**config.mk**
```make
export PLATFORM = asap7
export DESIGN_NAME = uart_rx_word_buffer
export DESIGN_NICKNAME = d
export VERILOG_FILES = /design/src/rtl/uart_pkg.sv /design/src/rtl/sync_fifo.sv /design/src/rtl/uart_rx_word_buffer.sv
export SDC_FILE = /design/constraint.sdc
export NUM_CORES = 1
export LEC_CHECK = 0
export BUFFER_PORTS_ARGS = -buffer_cell BUFx2_ASAP7_75t_R
export CAP_MARGIN = 10
export CORE_UTILIZATION = 60
export CORNER = BC
export DETAILED_ROUTE_END_ITERATION = 8
export PLACE_DENSITY_LB_ADDON = 0.3
export SETUP_SLACK_MARGIN = 50.0
export SLEW_MARGIN = 0
export SYNTH_ARGS = -nofsm -noshare
export SYNTH_HDL_FRONTEND = slang
export SYNTH_SLANG_ARGS = --single-unit
export TNS_END_PERCENT = 20
```
**constraint.sdc**
```tcl
# times in ps, capacitances in fF
create_clock -name clk -period 690 [get_ports clk]
set_input_delay 138 -clock clk [delete_from_list [all_inputs] [get_ports clk]]
set_output_delay 138 -clock clk [all_outputs]
set_load 5 [all_outputs]
```
**src/rtl/uart_pkg.sv**
```systemverilog
// Shared constants and entry layout for the UART receive word path.
package uart_pkg;

  localparam logic [7:0]  ERR_FILL_DEF = 8'hEE;
  localparam int unsigned DEF_WORD_W   = 16;

  // Queue entry layout at the default geometry; err sits above the word.
  typedef struct packed {
    logic                  err;
    logic [DEF_WORD_W-1:0] word;
  } fifo_entry_t;

endpackage

```
**src/rtl/sync_fifo.sv**
```systemverilog
// Show-ahead synchronous FIFO: head is valid whenever not empty, zero when empty.
module sync_fifo #(
  parameter  int unsigned WIDTH = 17,
  parameter  int unsigned DEPTH = 4,
  localparam int unsigned CNT_W = $clog2(DEPTH + 1),
  localparam int unsigned PTR_W = (DEPTH > 1) ? $clog2(DEPTH) : 1
) (
  input  logic             clk,
  input  logic             rst_b,
  input  logic             push,
  input  logic [WIDTH-1:0] push_data,
  input  logic             pop,
  output logic [WIDTH-1:0] head,
  output logic             empty,
  output logic             full,
  output logic [CNT_W-1:0] count
);

  logic [WIDTH-1:0] mem [DEPTH];
  logic [PTR_W-1:0] wr_ptr;
  logic [PTR_W-1:0] rd_ptr;
  logic             do_push;
  logic             do_pop;

  function automatic logic [PTR_W-1:0] ptr_inc(input logic [PTR_W-1:0] p);
    return (p == PTR_W'(DEPTH - 1)) ? '0 : p + PTR_W'(1);
  endfunction

  assign empty   = (count == '0);
  assign full    = (count == CNT_W'(DEPTH));
  assign do_pop  = pop && !empty;
  // A pop frees the head slot on the same edge, so a full FIFO still accepts.
  assign do_push = push && (!full || do_pop);
  assign head    = empty ? '0 : mem[rd_ptr];

  always_ff @(posedge clk or negedge rst_b) begin
    if (!rst_b) begin
      wr_ptr <= '0;
      rd_ptr <= '0;
      count  <= '0;
      for (int i = 0; i < DEPTH; i++) mem[i] <= '0;
    end else begin
      if (do_push) begin
        mem[wr_ptr] <= push_data;
        wr_ptr      <= ptr_inc(wr_ptr);
      end
      if (do_pop) rd_ptr <= ptr_inc(rd_ptr);
      if (do_push && !do_pop)      count <= count + CNT_W'(1);
      else if (do_pop && !do_push) count <= count - CNT_W'(1);
    end
  end

endmodule

```
**src/rtl/uart_rx_word_buffer.sv**
```systemverilog
// Assembles WORDS received characters into one word, substitutes error words,
// and queues results in a show-ahead FIFO with sticky error/overflow status.
module uart_rx_word_buffer
  import uart_pkg::*;
#(
  parameter  int unsigned        DATA_W   = 8,
  parameter  int unsigned        WORDS    = 2,
  parameter  int unsigned        DEPTH    = 4,
  parameter  logic [DATA_W-1:0]  ERR_FILL = DATA_W'(ERR_FILL_DEF),
  localparam int unsigned        WORD_W   = DATA_W * WORDS,
  localparam int unsigned        CNT_W    = $clog2(DEPTH + 1)
) (
  input  logic              clk,
  input  logic              reset,
  input  logic [DATA_W-1:0] data_in,
  input  logic              valid,
  input  logic              PERROR,
  input  logic              FERROR,
  input  logic              out_ready,
  input  logic              clear_err,
  output logic [WORD_W-1:0] out,
  output logic              out_valid,
  output logic              out_err,
  output logic [CNT_W-1:0]  count,
  output logic              overflow,
  output logic              perr_sticky,
  output logic              ferr_sticky
);

  typedef struct packed {
    logic              err;
    logic [WORD_W-1:0] word;
  } entry_t;

  logic              char_err;
  logic              last_char;
  logic              push_req;
  logic              pop;
  logic              fifo_full;
  logic              fifo_empty;
  logic [WORD_W-1:0] assembled;
  entry_t            push_entry;
  entry_t            head_entry;

  assign char_err        = PERROR || FERROR;
  assign push_req        = valid && (char_err || last_char);
  assign push_entry.err  = char_err;
  assign push_entry.word = char_err ? {WORDS{ERR_FILL}} : assembled;
  assign pop             = out_valid && out_ready;

  generate
    if (WORDS > 1) begin : g_assemble
      localparam int unsigned PART_W = DATA_W * (WORDS - 1);
      localparam int unsigned IDX_W  = $clog2(WORDS);
      logic [PART_W-1:0] partial;
      logic [IDX_W-1:0]  idx;

      assign last_char = (idx == IDX_W'(WORDS - 1));
      assign assembled = {partial, data_in};

      // An errored character abandons the partial word as well as itself.
      always_ff @(posedge clk or negedge reset) begin
        if (!reset) begin
          partial <= '0;
          idx     <= '0;
        end else if (valid) begin
          if (char_err || last_char) begin
            partial <= '0;
            idx     <= '0;
          end else begin
            partial <= PART_W'({partial, data_in});
            idx     <= idx + IDX_W'(1);
          end
        end
      end
    end else begin : g_single
      assign last_char = 1'b1;
      assign assembled = data_in;
    end
  endgenerate

  sync_fifo #(
    .WIDTH (WORD_W + 1),
    .DEPTH (DEPTH)
  ) u_fifo (
    .clk       (clk),
    .rst_b     (reset),
    .push      (push_req),
    .push_data (push_entry),
    .pop       (pop),
    .head      (head_entry),
    .empty     (fifo_empty),
    .full      (fifo_full),
    .count     (count)
  );

  assign out       = head_entry.word;
  assign out_err   = head_entry.err;
  assign out_valid = !fifo_empty;

  // Setting events take priority over clear_err in the same cycle.
  always_ff @(posedge clk or negedge reset) begin
    if (!reset) begin
      overflow    <= 1'b0;
      perr_sticky <= 1'b0;
      ferr_sticky <= 1'b0;
    end else begin
      if (push_req && fifo_full && !pop) overflow <= 1'b1;
      else if (clear_err)                overflow <= 1'b0;
      if (valid && PERROR)               perr_sticky <= 1'b1;
      else if (clear_err)                perr_sticky <= 1'b0;
      if (valid && FERROR)               ferr_sticky <= 1'b1;
      else if (clear_err)                ferr_sticky <= 1'b0;
    end
  end

endmodule

```
# Word level (Yosys, flattened, before mapping)
# Cells that the tools add are included.
[totals] regBits=87 inputBits=15 out_inout_bits=24 wordCells=67
[op_classes] addsub=5 magnitude_cmp=3 eq_ne=3 muxes=18 n_bitwise=2 n_reduce_logical=24
[ops] operator="68-bit bitwise mux" n=1
[ops] operator="17-bit two-way mux" n=4
[ops] operator="17-bit binary-select mux with 2-bit select" n=1
[ops] operator="17-bit demux with 2-bit select" n=1
[ops] operator="16-bit two-way mux" n=1
[ops] operator="1-bit logical AND" n=11
[ops] operator="8-bit two-way mux" n=1
[ops] operator="2-bit nonzero test" n=4
[ops] operator="3-bit greater-or-equal comparator (second input constant)" n=2
[ops] operator="3-bit two-way mux" n=2
[ops] operator="2-bit inverter with 3-bit output" n=2
[ops] operator="1-bit logical NOT" n=5
[ops] operator="1-bit two-way mux" n=5
[ops] operator="2-bit by 1-bit adder with 2-bit output (second input constant)" n=2
[ops] operator="2-bit == test (second input constant)" n=2
[ops] operator="2-bit two-way mux" n=2
[ops] operator="3-bit by 1-bit adder with 3-bit output (second input constant)" n=1
[ops] operator="3-bit == test (second input constant)" n=1
[ops] operator="3-bit logical NOT" n=1
[ops] operator="1-bit logical OR" n=3
[ops] operator="3-bit by 1-bit < comparator with 1-bit output (second input constant)" n=1
[ops] operator="3-bit by 1-bit subtractor with 3-bit output (second input constant)" n=1
[ops] operator="1-bit adder (second input constant)" n=1

# Depth between registers and ports, before layout
# Gate-level depths: netlist of run 1.
[logic_depth] word_depth=10 depth_mapped=11 ltp_nobuf=8

# Hierarchy
# From an unflattened synthesis of run 1, not the netlist that was laid out.
[hier_totals] hier_cells=494 area_unflattened_um2=69.182
[by_module_without_submodules] mod="sync_fifo" n_inst=1 cells_each=430 area_each_um2=60.259 seq_area_each_um2=28.431
[by_module_without_submodules] mod="uart_rx_word_buffer" n_inst=1 cells_each=64 area_each_um2=8.923 seq_area_each_um2=4.549

# Least setup slack after synthesis of run 1
# OpenSTA, ideal clock, no wires.
[synth_timing] path_kind="input-to-reg" startpoint="input port out_ready" endpoint="register u_fifo.count[2]" setup_time_ps=6.0 arrival_time_ps=344.0 required_ps=684.0 setup_slack_ps=340.0 cell_stages=11 cell_sequence="BUFx6f > NOR2x2 > AO221x1 > BUFx6f > BUFx2 > AO21x1 > FAx1 > NOR2x1 > OA211x2 > AND2x2 > OR4x1"
[synth_via] elab_chain_len=7 word_cells_on_any_way=10 classes_between="1 x mux; 9 x reduce/logical"
[synth_rtl] element="from (decl)" line="uart_rx_word_buffer.sv:19" text="input logic out_ready,"
[synth_rtl] element="1-bit logical AND *" line="uart_rx_word_buffer.sv:49" text="assign pop = out_valid && out_ready;"
[synth_rtl] element="1-bit logical AND *" line="sync_fifo.sv:31" text="assign do_pop = pop && !empty;"
[synth_rtl] element="1-bit logical OR" line="sync_fifo.sv:33" text="assign do_push = push && (!full || do_pop);"
[synth_rtl] element="1-bit logical AND" line="sync_fifo.sv:33"
[synth_rtl] element="1-bit logical NOT" line="sync_fifo.sv:49" text="else if (do_pop && !do_push) count <= count - CNT_W'(1);"
[synth_rtl] element="1-bit logical AND" line="sync_fifo.sv:49"
[synth_rtl] element="2-bit nonzero test (no source line)"
[synth_rtl] element="to (signal assigned)" line="sync_fifo.sv:48" text="if (do_push && !do_pop) count <= count + CNT_W'(1);"
[synth_rtl] element="to (signal assigned)" line="sync_fifo.sv:49"
[synth_rtl] element="to (decl)" line="sync_fifo.sv:16" text="output logic [CNT_W-1:0] count"
# Every way passes the cells marked *; elsewhere a longest branch is shown, timed or not.
# A chain may end at the register's enable or synchronous reset.

# Worst setup path after layout of run 1
[layout_timing] startpoint="register u_fifo.rd_ptr[0]" endpoint="output port out[12]"
[layout_via] elab_chain_len=5
[layout_rtl] element="from (decl)" line="sync_fifo.sv:21" text="logic [PTR_W-1:0] rd_ptr;"
[layout_rtl] element="from (signal assigned)" line="sync_fifo.sv:47" text="if (do_pop) rd_ptr <= ptr_inc(rd_ptr);"
[layout_rtl] element="2-bit inverter with 3-bit output (implied by the code)" line="sync_fifo.sv:34" text="assign head = empty ? '0 : mem[rd_ptr];"
[layout_rtl] element="17-bit binary-select mux with 2-bit select" line="sync_fifo.sv:34"
[layout_rtl] element="17-bit two-way mux (implied by the code) (2 in a row)" line="sync_fifo.sv:34"
[layout_rtl] element="17-bit two-way mux" line="sync_fifo.sv:34"
[layout_rtl] element="to (decl)" line="uart_rx_word_buffer.sv:21" text="output logic [WORD_W-1:0] out,"
# No other way between the ends. The select of a mux whose other input is x is not followed.

==> results of run 1 <==
kinds of logic (layout without fill, tap and decap cells):
family                     Yosys count  count (layout)
adders and majority gates            1               1
xor gates and xnor gates             3               3
DFF                                 87              87
other                                1              87
buffers and inverters              106             125
and+or+nand+nor                    120             120
AOI/OAI and AO/OA                  170             170
Yosys cell counts (3+ instances only):
| cell | number | share of area |
|---|---|---|
| BUFx3 | 5 | 0.0062 |
| BUFx2 | 27 | 0.028 |
| AO22x1 | 10 | 0.019 |
| NAND2x1 | 41 | 0.051 |
| OA21x2 | 66 | 0.096 |
| OA211x2 | 36 | 0.060 |
| AND3x1 | 11 | 0.014 |
| AOI21x1 | 29 | 0.048 |
| AO21x1 | 8 | 0.0099 |
| BUFx6f | 6 | 0.012 |
| OR3x1 | 16 | 0.020 |
| INVx1 | 68 | 0.042 |
| OR4x1 | 19 | 0.028 |
| XNOR2x2 | 3 | 0.0068 |
| OAI21x1 | 12 | 0.020 |
| NOR2x1 | 6 | 0.0075 |
| OR5x1 | 6 | 0.0099 |
| NOR2x2 | 4 | 0.0083 |
| DFFASRHQNx1 | 87 | 0.47 |
| AND4x1 | 3 | 0.0044 |
| AND2x2 | 12 | 0.015 |
power groups by stage:
stage	Sequential, µW	Clock, µW	Combinational [µW]
3_3_place_gp	361	0	487
3_5_place_dp	363	0	493
5_1_grt	363	138	514
4_1_cts	357	133	494
2_1_floorplan	328	0	450
6_report	358	133	494
placed cells by master (no fill, tap or decap), types with 16 or more instances in the layout:
master / instances
TIEHIx1: 87
OA211x2: 36
OA21x2: 66
OR3x1: 16
INVx1: 68
NAND2x1: 41
OR4x1: 19
BUFx2: 39
DFFASRHQNx1: 87
AOI21x1: 29
path summary, 6_finish.rpt:
| check | startpoint | endpoint | cells past startpoint |
|---|---|---|---|
| worst max-delay path | u_fifo.rd_ptr[0]$_DFFE_PN0P_ | out[12] | 5 |
| worst min-delay path | u_fifo.mem[46]$_DFFE_PN0P_ | u_fifo.mem[46]$_DFFE_PN0P_ | 1 |
| worst max register to register | u_fifo.count[2]$_DFFE_PN0P_ | u_fifo.count[2]$_DFFE_PN0P_ | 9 |
| worst min register to register | u_fifo.mem[46]$_DFFE_PN0P_ | u_fifo.mem[46]$_DFFE_PN0P_ | 1 |
| max in group asynchronous | reset | u_fifo.mem[13]$_DFFE_PN0P_ | 2 |
| min in group asynchronous | reset | u_fifo.mem[39]$_DFFE_PN0P_ | 1 |
critical path: stages (launching register included):
cell,delay (ps)
DFFASRHQNx1,144
BUFx3,57
NAND2x1,9
OA211x2,28
OA21x2,18
BUFx2,19
through the flow:
stage               hold slack [ps]  area (µm²)   util
finish                         38.1        78.2  0.688
global route                   39.6        78.2  0.688
CTS                            38.3        78.2  0.688
detailed placement             38.2        76.3  0.671
global placement               37.9        76.3  0.671
floorplan                      36.9        74.1      -
area by class of cell:
type                    instances  area (µm²)  share of cell area
repair buffers                 42        3.12              0.0399
flip-flops and latches         87        33.0               0.422
well taps                      78        2.27              0.0291
inverters                      68        2.97              0.0380
tie cells                      87        3.81              0.0487
clock buffers                  14        1.87              0.0239
clock inverters                 1      0.0875             0.00112
multi-input cells             294        31.1               0.398
flip-flops by register name, summed over array words and instances, names as in the netlist:
name,flops
u_fifo.wr_ptr,2
u_fifo.count,3
u_fifo.rd_ptr,2
g_assemble.idx,1
perr_sticky,1
g_assemble.partial,8
ferr_sticky,1
u_fifo.mem,68
overflow,1
metal layers:
layer	vias to the layer above	track usage	wire [µm]
M6	0	0	0
M7	-	0	0
M1	1791	-	-
M4	39	0.0257	186
M3	404	0.227	735
M2	2762	0.242	461
M5	0	0.0263	31
==> impl_metrics.ini, run 1 <==
[critical_path]
worstPathMaxFanout = 41
required_ps = 552
start_kind = flop
r2r_setup_slack_ps = 358
crit_path_end_kind = output port
critical_path_class = reg -> out
worstPathArrival_ps = 332

[grt]
grt_max_degree = 54
gr-total-overflow = 0
grt_pass1_wl_um = 2240
grtUsageTotal = 0.107
grt_pass1_vias = 4530

[pwr]
p_leak_uw = 0.0374
power.switching_uw = 403
ir_drop_uv = 5480
comb_power_share = 0.501
clockPowerShare = 0.135
switching_share = 0.410
finalPower_uw = 984
p_seq_frac = 0.364
internal_power_uw = 581
power_density_nw_per_um2 = 12600

[logic_synthesis]
async_flop_share = 1.00
synth_cell_type_count = 30
synth_xor_area_frac = 0.00684
synth_comb_area_leader = compound AO/OA/AOI/OAI gates
synthCells = 488
yosys_register_bits = 87
synthFlopType = DFFASRHQNx1
synth_compound_area_frac = 0.273
synth_seq_area_share = 0.469
synth-simple-area-share = 0.160
synthAdderAreaFrac = 0.00290
ys_warn_count = 1
syn_area_per_cell_um2 = 0.144
synthesis.area_um2 = 70.4

[timing]
tns_ps = 0
finalWorstSetupSlack_ps = 220
tightest_slew_ps = 259
finClkSkew_ps = 2.96
grt_setup_unrepaired = false
maxSlewHeadroom = 0.190
period_share = 0.681
setup_viol = 0
clock.fmax_mhz = 2130
finalHoldViolCount = 0
period_needed_ps = 470
slew_viol_final = 0

[cells_and_area]
final_layout_size_suffix_gt1_frac = 0.305
fillers = 591
syn_to_final_growth_pct = 11.1
nNetsFinal = 605
diodes = 0
instances_no_fill = 671

[die]
start_util = 0.619
dieArea_um2 = 165
die_y_um = 12.8
core.rowCount = 39
io_pins = 39
design.core.area_um2 = 114
die_w_um = 12.8

[cts]
tritoncts = built
cts_resized = 0
cts.sink_count = 87
cts-hold-fix-buffers = 0
htree_levels = 3
cts_root_buf = BUFx4
cts.path.max_buffers = 2
clkTransAtPathRegs_ps = 20
cts_buffers = 9
cts_setup_buffers = 0
clkLatencyLatePin_ps = 48

[drt]
wirelength_um = 1410
post_drt_wl_per_cell_um = 2.11
drt_first_iter_violations = 169
vias_per_cell = 7.45
vias = 4996
first_pass_iters = 4
final_antenna_net_count = 0
drc = 0

[flow_run]
maxCapViolCount = 0

[place]
place_hpwl_um = 961
dp.cells = 656
portBuffers = 38
dp_slack_ps = 261
place.gp.congestion = 0.567

[run_status]
outcome = completed

[min_path]
worstHoldPathType = reg -> reg
Power figures use the tool's default switching activity.
==> run 2, diff against run 1 <==
--- a/config.mk
+++ b/config.mk
@@ -7,7 +7,7 @@
 export LEC_CHECK = 0
 export BUFFER_PORTS_ARGS = -buffer_cell BUFx2_ASAP7_75t_R
 export CAP_MARGIN = 10
-export CORE_UTILIZATION = 60
+export CORE_UTILIZATION = 55
 export CORNER = BC
 export DETAILED_ROUTE_END_ITERATION = 8
 export PLACE_DENSITY_LB_ADDON = 0.3
==> constraint.sdc (replaced) <==
# times in ps, capacitances in fF
create_clock -name clk -period 380 [get_ports clk]
set_input_delay 76 -clock clk [delete_from_list [all_inputs] [get_ports clk]]
set_output_delay 76 -clock clk [all_outputs]
set_load 5 [all_outputs]
==> run 2 against run 1 <==
First-iteration DRC count shrank 15%. Sequential cell count is the same. Sequential power grew 72%. Design area grew 0.32%. Sequential share of layout area shrank 0.13 points. Critical path depth is the same. Clock-buffer cell count shrank 1. Via count grew 0.56%. Critical path type unchanged. Critical endpoint is now out[6]. Highest routed layer unchanged.
==> impl_metrics.ini, run 2 (synthesized netlist as in run 1, its figures left out) <==
[run_status]
outcome = completed

[cts]
cts.path.max_buffers = 2
clkTransAtPathRegs_ps = 19
clkLatencyLatePin_ps = 48
htree_levels = 3
cts.sink_count = 87
cts_buffers = 9
cts-hold-fix-buffers = 0
cts_root_buf = BUFx4
tritoncts = built

[pwr]
p_leak_uw = 0.0376
ir_drop_uv = 13300
power_density_nw_per_um2 = 22600

[timing]
tns_ps = 0
slew_viol_final = 0
grt_setup_unrepaired = false
tightest_slew_ps = 202
finalWorstSetupSlack_ps = 42.9
maxSlewHeadroom = 0.368
finClkSkew_ps = 3.10
period_share = 0.887
finalHoldViolCount = 0
clock.fmax_mhz = 2970
period_needed_ps = 337
setup_viol = 0

[drt]
vias_per_cell = 7.44
drt_first_iter_violations = 143
post_drt_wl_per_cell_um = 2.19
vias = 5024
wirelength_um = 1480
final_antenna_net_count = 0
first_pass_iters = 3
drc = 0

[grt]
gr-total-overflow = 0
grt_pass1_wl_um = 2360
grt_max_degree = 70
grt_pass1_vias = 4569
grtUsageTotal = 0.105

[place]
place_hpwl_um = 994
dp_slack_ps = 83.8
dpl_cell_area_um2 = 76.7
place.gp.congestion = 0.541
portBuffers = 38
dp.cells = 662

[cells_and_area]
layout_common_cells = 87 x DFFASRHQNx1, 87 x TIEHIx1, 68 x INVx1
largest_register_ffs = 68
fillers = 655
syn_to_final_growth_pct = 11.5
multi_input_area_um2 = 31.2
top_register = u_fifo.mem
seq_area_um2 = 33.0
instances_no_fill = 675
stdcell_area_um2 = 78.5
diodes = 0
nNetsFinal = 607
largest_registers = u_fifo.mem: 68 flops, g_assemble.partial: 8 flops, u_fifo.count: 3 flops
utilization = 0.631
final_layout_size_suffix_gt1_frac = 0.307

[critical_path]
crit_path_end_kind = output port
crit_family = flip-flops
required_ps = 304
r2r-end = u_fifo.mem[41]$_DFFE_PN0P_
r2r_setup_slack_ps = 113
critical_path_class = reg -> out
worstRegToRegCells = 5
crit_chain = BUFx6f -> NAND2x1 -> OA211x2 -> OA21x2 -> BUFx2
start_kind = flop
slowest_delay_ps = 45
critPathBufInv = 2
rr_startpoint = u_fifo.count[2]$_DFFE_PN0P_
worstPathArrival_ps = 261
cp_slowest_cell = DFFASRHQNx1
worstPathMaxFanout = 69

[die]
start_util = 0.566
io_pins = 39
core.rowCount = 41
die_y_um = 13.3
die_w_um = 13.3
dieArea_um2 = 177
design.core.area_um2 = 124

[min_path]
worstHoldPathType = reg -> reg
whs_path_depth = 1
worstHoldEndpoint = u_fifo.mem[34]$_DFFE_PN0P_
min_from = u_fifo.mem[34]$_DFFE_PN0P_

[flow_run]
maxCapViolCount = 0
-- run 2: per-stage QoR --
step | total power [µW] | hold WS (ps)
floorplan | 1410 | 36.9
finish | 1770 | 38.5
global placement | 1540 | 38.1
detailed placement | 1560 | 38.2
global route | 1830 | 39.3
CTS | 1770 | 38.4
-- run 2: worst max-delay path by stage --
stage / start / depth (start not counted) / to / slack [ps]
2_1_floorplan: out_ready / 11 / u_fifo.count[2]$_DFFE_PN0P_ / 92
3_3_place_gp: valid / 6 / u_fifo.mem[41]$_DFFE_PN0P_ / 87
3_5_place_dp: valid / 6 / u_fifo.mem[36]$_DFFE_PN0P_ / 84
4_1_cts: u_fifo.count[2]$_DFFE_PN0P_ / 3 / out[7] / 54
5_1_grt: u_fifo.rd_ptr[0]$_DFFE_PN0P_ / 5 / out[6] / 52
6_report: u_fifo.rd_ptr[0]$_DFFE_PN0P_ / 5 / out[6] / 43
-- run 2: worst reg2reg max path: stages, from the launching register on --
cell and delay, ps:
DFFASRHQNx1 74, NOR2x2 22, AO221x1 31, BUFx6f 27, NOR2x1 68, OA21x2 32
-- run 2: area by class of cell --
cell class,count,share of cell area
inverter,68,0.0379
multi-input combinational,294,0.397
clock buffer,13,0.0214
tie,87,0.0485
tap,82,0.0305
sequential,87,0.420
timing repair buffer,44,0.0442
-- run 2: power by group --
group,switching [µW],internal (µW)
logic,519,419
clock network,109,110
registers,106,509
total,734,1040
-- run 2: timing repair --
action                     CTS  global route
resized for setup            0             1
setup buffers                0             0
setup endpoints to repair    0            17
-- run 2: per-layer routing --
layer | track usage | wire, µm | up-vias | part of all wire
M1 | - | - | 1794 | -
M2 | 0.245 | 497 | 2771 | 0.34
M3 | 0.217 | 755 | 423 | 0.51
M4 | 0.0300 | 203 | 36 | 0.14
M5 | 0.0216 | 23 | 0 | 0.016
M6 | 0 | 0 | 0 | 0
M7 | 0 | 0 | - | 0
==> run 3, diff against run 2 <==
--- a/config.mk
+++ b/config.mk
@@ -5,6 +5,7 @@
 export SDC_FILE = /design/constraint.sdc
 export NUM_CORES = 1
 export LEC_CHECK = 0
+export ABC_AREA = 1
 export BUFFER_PORTS_ARGS = -buffer_cell BUFx2_ASAP7_75t_R
 export CAP_MARGIN = 10
 export CORE_UTILIZATION = 55
==> run 3 against run 2 <==
Die area fell by 0.23%. Cell count rose by 2.8%. Synthesized cell count did not move. First-iteration DRC count fell by 15%. Global-route usage fell by 1.6 points. Sequential share of layout area fell by 0.070 points. Clock skew fell by 0.37 ps. Sequential power barely moved. Critical endpoint is now out[0].
==> impl_metrics.ini, run 3 <==
[run_status]
outcome = completed

[logic_synthesis]
synthFlopType = DFFASRHQNx1
synth.top_cells.by_count = 95 x INVx1, 87 x DFFASRHQNx1, 71 x OAI21x1
yosysTopAreaCellShare = 0.470
synth_cell_type_count = 24
ys_warn_count = 1
synth_comb_area_leader = compound AO/OA/AOI/OAI gates
synthAdderAreaFrac = 0.00291
synth.largest_area_cell = DFFASRHQNx1
netlist_top_cells_area = DFFASRHQNx1 47%, OAI21x1 12%, AO21x1 8.5%, NAND2x1 7.1%, INVx1 5.9%
async_flop_share = 1.00
synthesis.area_um2 = 70.2
synth_seq_area_share = 0.470
synth_compound_area_frac = 0.255
synth_xor_area_frac = 0.0160
syn_area_per_cell_um2 = 0.144
synthCells = 488
synth-simple-area-share = 0.151
synthMostInstantiatedCell = INVx1
yosys_register_bits = 87

[critical_path]
crit_path_end_kind = output port
start_kind = flop
critical_path_class = reg -> out
worstRegToRegCells = 9
rr_startpoint = u_fifo.count[0]$_DFFE_PN0P_
required_ps = 304
r2r_setup_slack_ps = 134
worstPathMaxFanout = 26
worstPathArrival_ps = 238
r2r-end = u_fifo.mem[64]$_DFFE_PN0P_

[die]
die_w_um = 13.3
core.rowCount = 41
io_pins = 39
design.core.area_um2 = 124
start_util = 0.564
dieArea_um2 = 177
die_y_um = 13.3

[grt]
grtUsageTotal = 0.0890
gr-total-overflow = 0
grt_max_degree = 88
grt_pass1_wl_um = 2040
grt_pass1_vias = 4232

[cts]
cts.path.max_buffers = 2
cts_resized = 0
cts_root_buf = BUFx4
clkTransAtPathRegs_ps = 20
cts_setup_buffers = 0
cts_buffers = 9
tritoncts = built
cts.sink_count = 87
htree_levels = 3
cts-hold-fix-buffers = 0
clkLatencyLatePin_ps = 48

[drt]
vias_per_cell = 6.43
wl_m4_um = 116
drt_first_iter_violations = 122
wirelength_um = 1220
first_pass_iters = 3
drc = 0
final_antenna_net_count = 0
top_layer = M5
post_drt_wl_per_cell_um = 1.75
vias = 4464
wl_m2_um = 455
wl_m3_um = 619

[timing]
finClkSkew_ps = 2.73
period_share = 0.827
slew_viol_final = 0
grt_setup_unrepaired = false
finalWorstSetupSlack_ps = 65.9
maxSlewHeadroom = 0.477
finalHoldViolCount = 0
timing.hold.ws_ps = 35.7
tns_ps = 0
period_needed_ps = 314
tightest_slew_ps = 168
clock.fmax_mhz = 3180
setup_viol = 0

[cells_and_area]
largest_register_ffs = 68
diodes = 0
largest_registers = u_fifo.mem: 68 flops, g_assemble.partial: 8 flops, u_fifo.count: 3 flops
final_layout_size_suffix_gt1_frac = 0.180
layout_commonest_cell = INVx1
utilization = 0.632
top_register = u_fifo.mem
multi_input_area_um2 = 29.8
layout_common_cells = 95 x INVx1, 87 x DFFASRHQNx1, 87 x TIEHIx1
syn_to_final_growth_pct = 12.0
nNetsFinal = 623
fillers = 670
seq_area_um2 = 33.0

[pwr]
ir_drop_uv = 8600
p_leak_uw = 0.0339
power_density_nw_per_um2 = 24200

[place]
place_hpwl_um = 818
portBuffers = 38
dp_slack_ps = 70.8
place.gp.congestion = 0.535

[flow_run]
maxCapViolCount = 0

[min_path]
worstHoldPathType = in -> async
[run 3: per-stage QoR]
step | std cells | power (µW) | instance area (µm²)
floorplan | 574 | 1570 | 73.9
global placement | 678 | 1700 | 77.0
detailed placement | 678 | 1710 | 77.0
CTS | 694 | 1900 | 78.6
global route | 694 | 1970 | 78.6
finish | 694 | 1900 | 78.6
[run 3: worst max-delay path by stage]
| stage | from | endpoint | cells past startpoint |
|---|---|---|---|
| 2_1_floorplan | u_fifo.count[2]$_DFFE_PN0P_ | out[10] | 4 |
| 3_3_place_gp | PERROR | u_fifo.mem[58]$_DFFE_PN0P_ | 9 |
| 3_5_place_dp | PERROR | u_fifo.mem[56]$_DFFE_PN0P_ | 9 |
| 4_1_cts | u_fifo.rd_ptr[0]$_DFFE_PN0P_ | out[0] | 6 |
| 5_1_grt | u_fifo.rd_ptr[0]$_DFFE_PN0P_ | out[6] | 6 |
| 6_report | u_fifo.rd_ptr[0]$_DFFE_PN0P_ | out[0] | 6 |
[run 3: final cells by class]
type | instances | area share
clock inverter | 5 | 0.00501
sequential | 87 | 0.420
inverter | 96 | 0.0538
multi-input combinational | 279 | 0.379
timing repair buffer | 47 | 0.0490
tap | 82 | 0.0304
clock buffer | 11 | 0.0148
tie | 87 | 0.0484
[run 3: critical path, cell delays in order, from the launching register on]
cell and delay, ps:
DFFASRHQNx1 45, INVx1 24, BUFx3 33, AO21x1 26
AO21x1 17, AOI21x1 9, BUFx2 22
[run 3: routing by layer]
| metal | up-vias | GRT usage |
|---|---|---|
| M2 | 2514 | 0.215 |
| M1 | 1677 | - |
| M3 | 245 | 0.178 |
| M6 | 0 | 0 |
| M7 | - | 0 |
| M4 | 28 | 0.0190 |
| M5 | 0 | 0.0274 |
[run 3: logic make-up (layout without fill, tap and decap cells)]
logic type / count (synthesis) / in the layout
and+or+nand+nor: 102 / 102
other: 1 / 87
AOI/OAI and AO/OA: 169 / 169
buffers and inverters: 121 / 159
DFF: 87 / 87
xor gates and xnor gates: 7 / 7
adders and majority gates: 1 / 1
[run 3: where the power goes]
group / internal, µW / switching (µW)
clock: 79.2 / 121
sequential: 529 / 88.9
combinational: 424 / 656
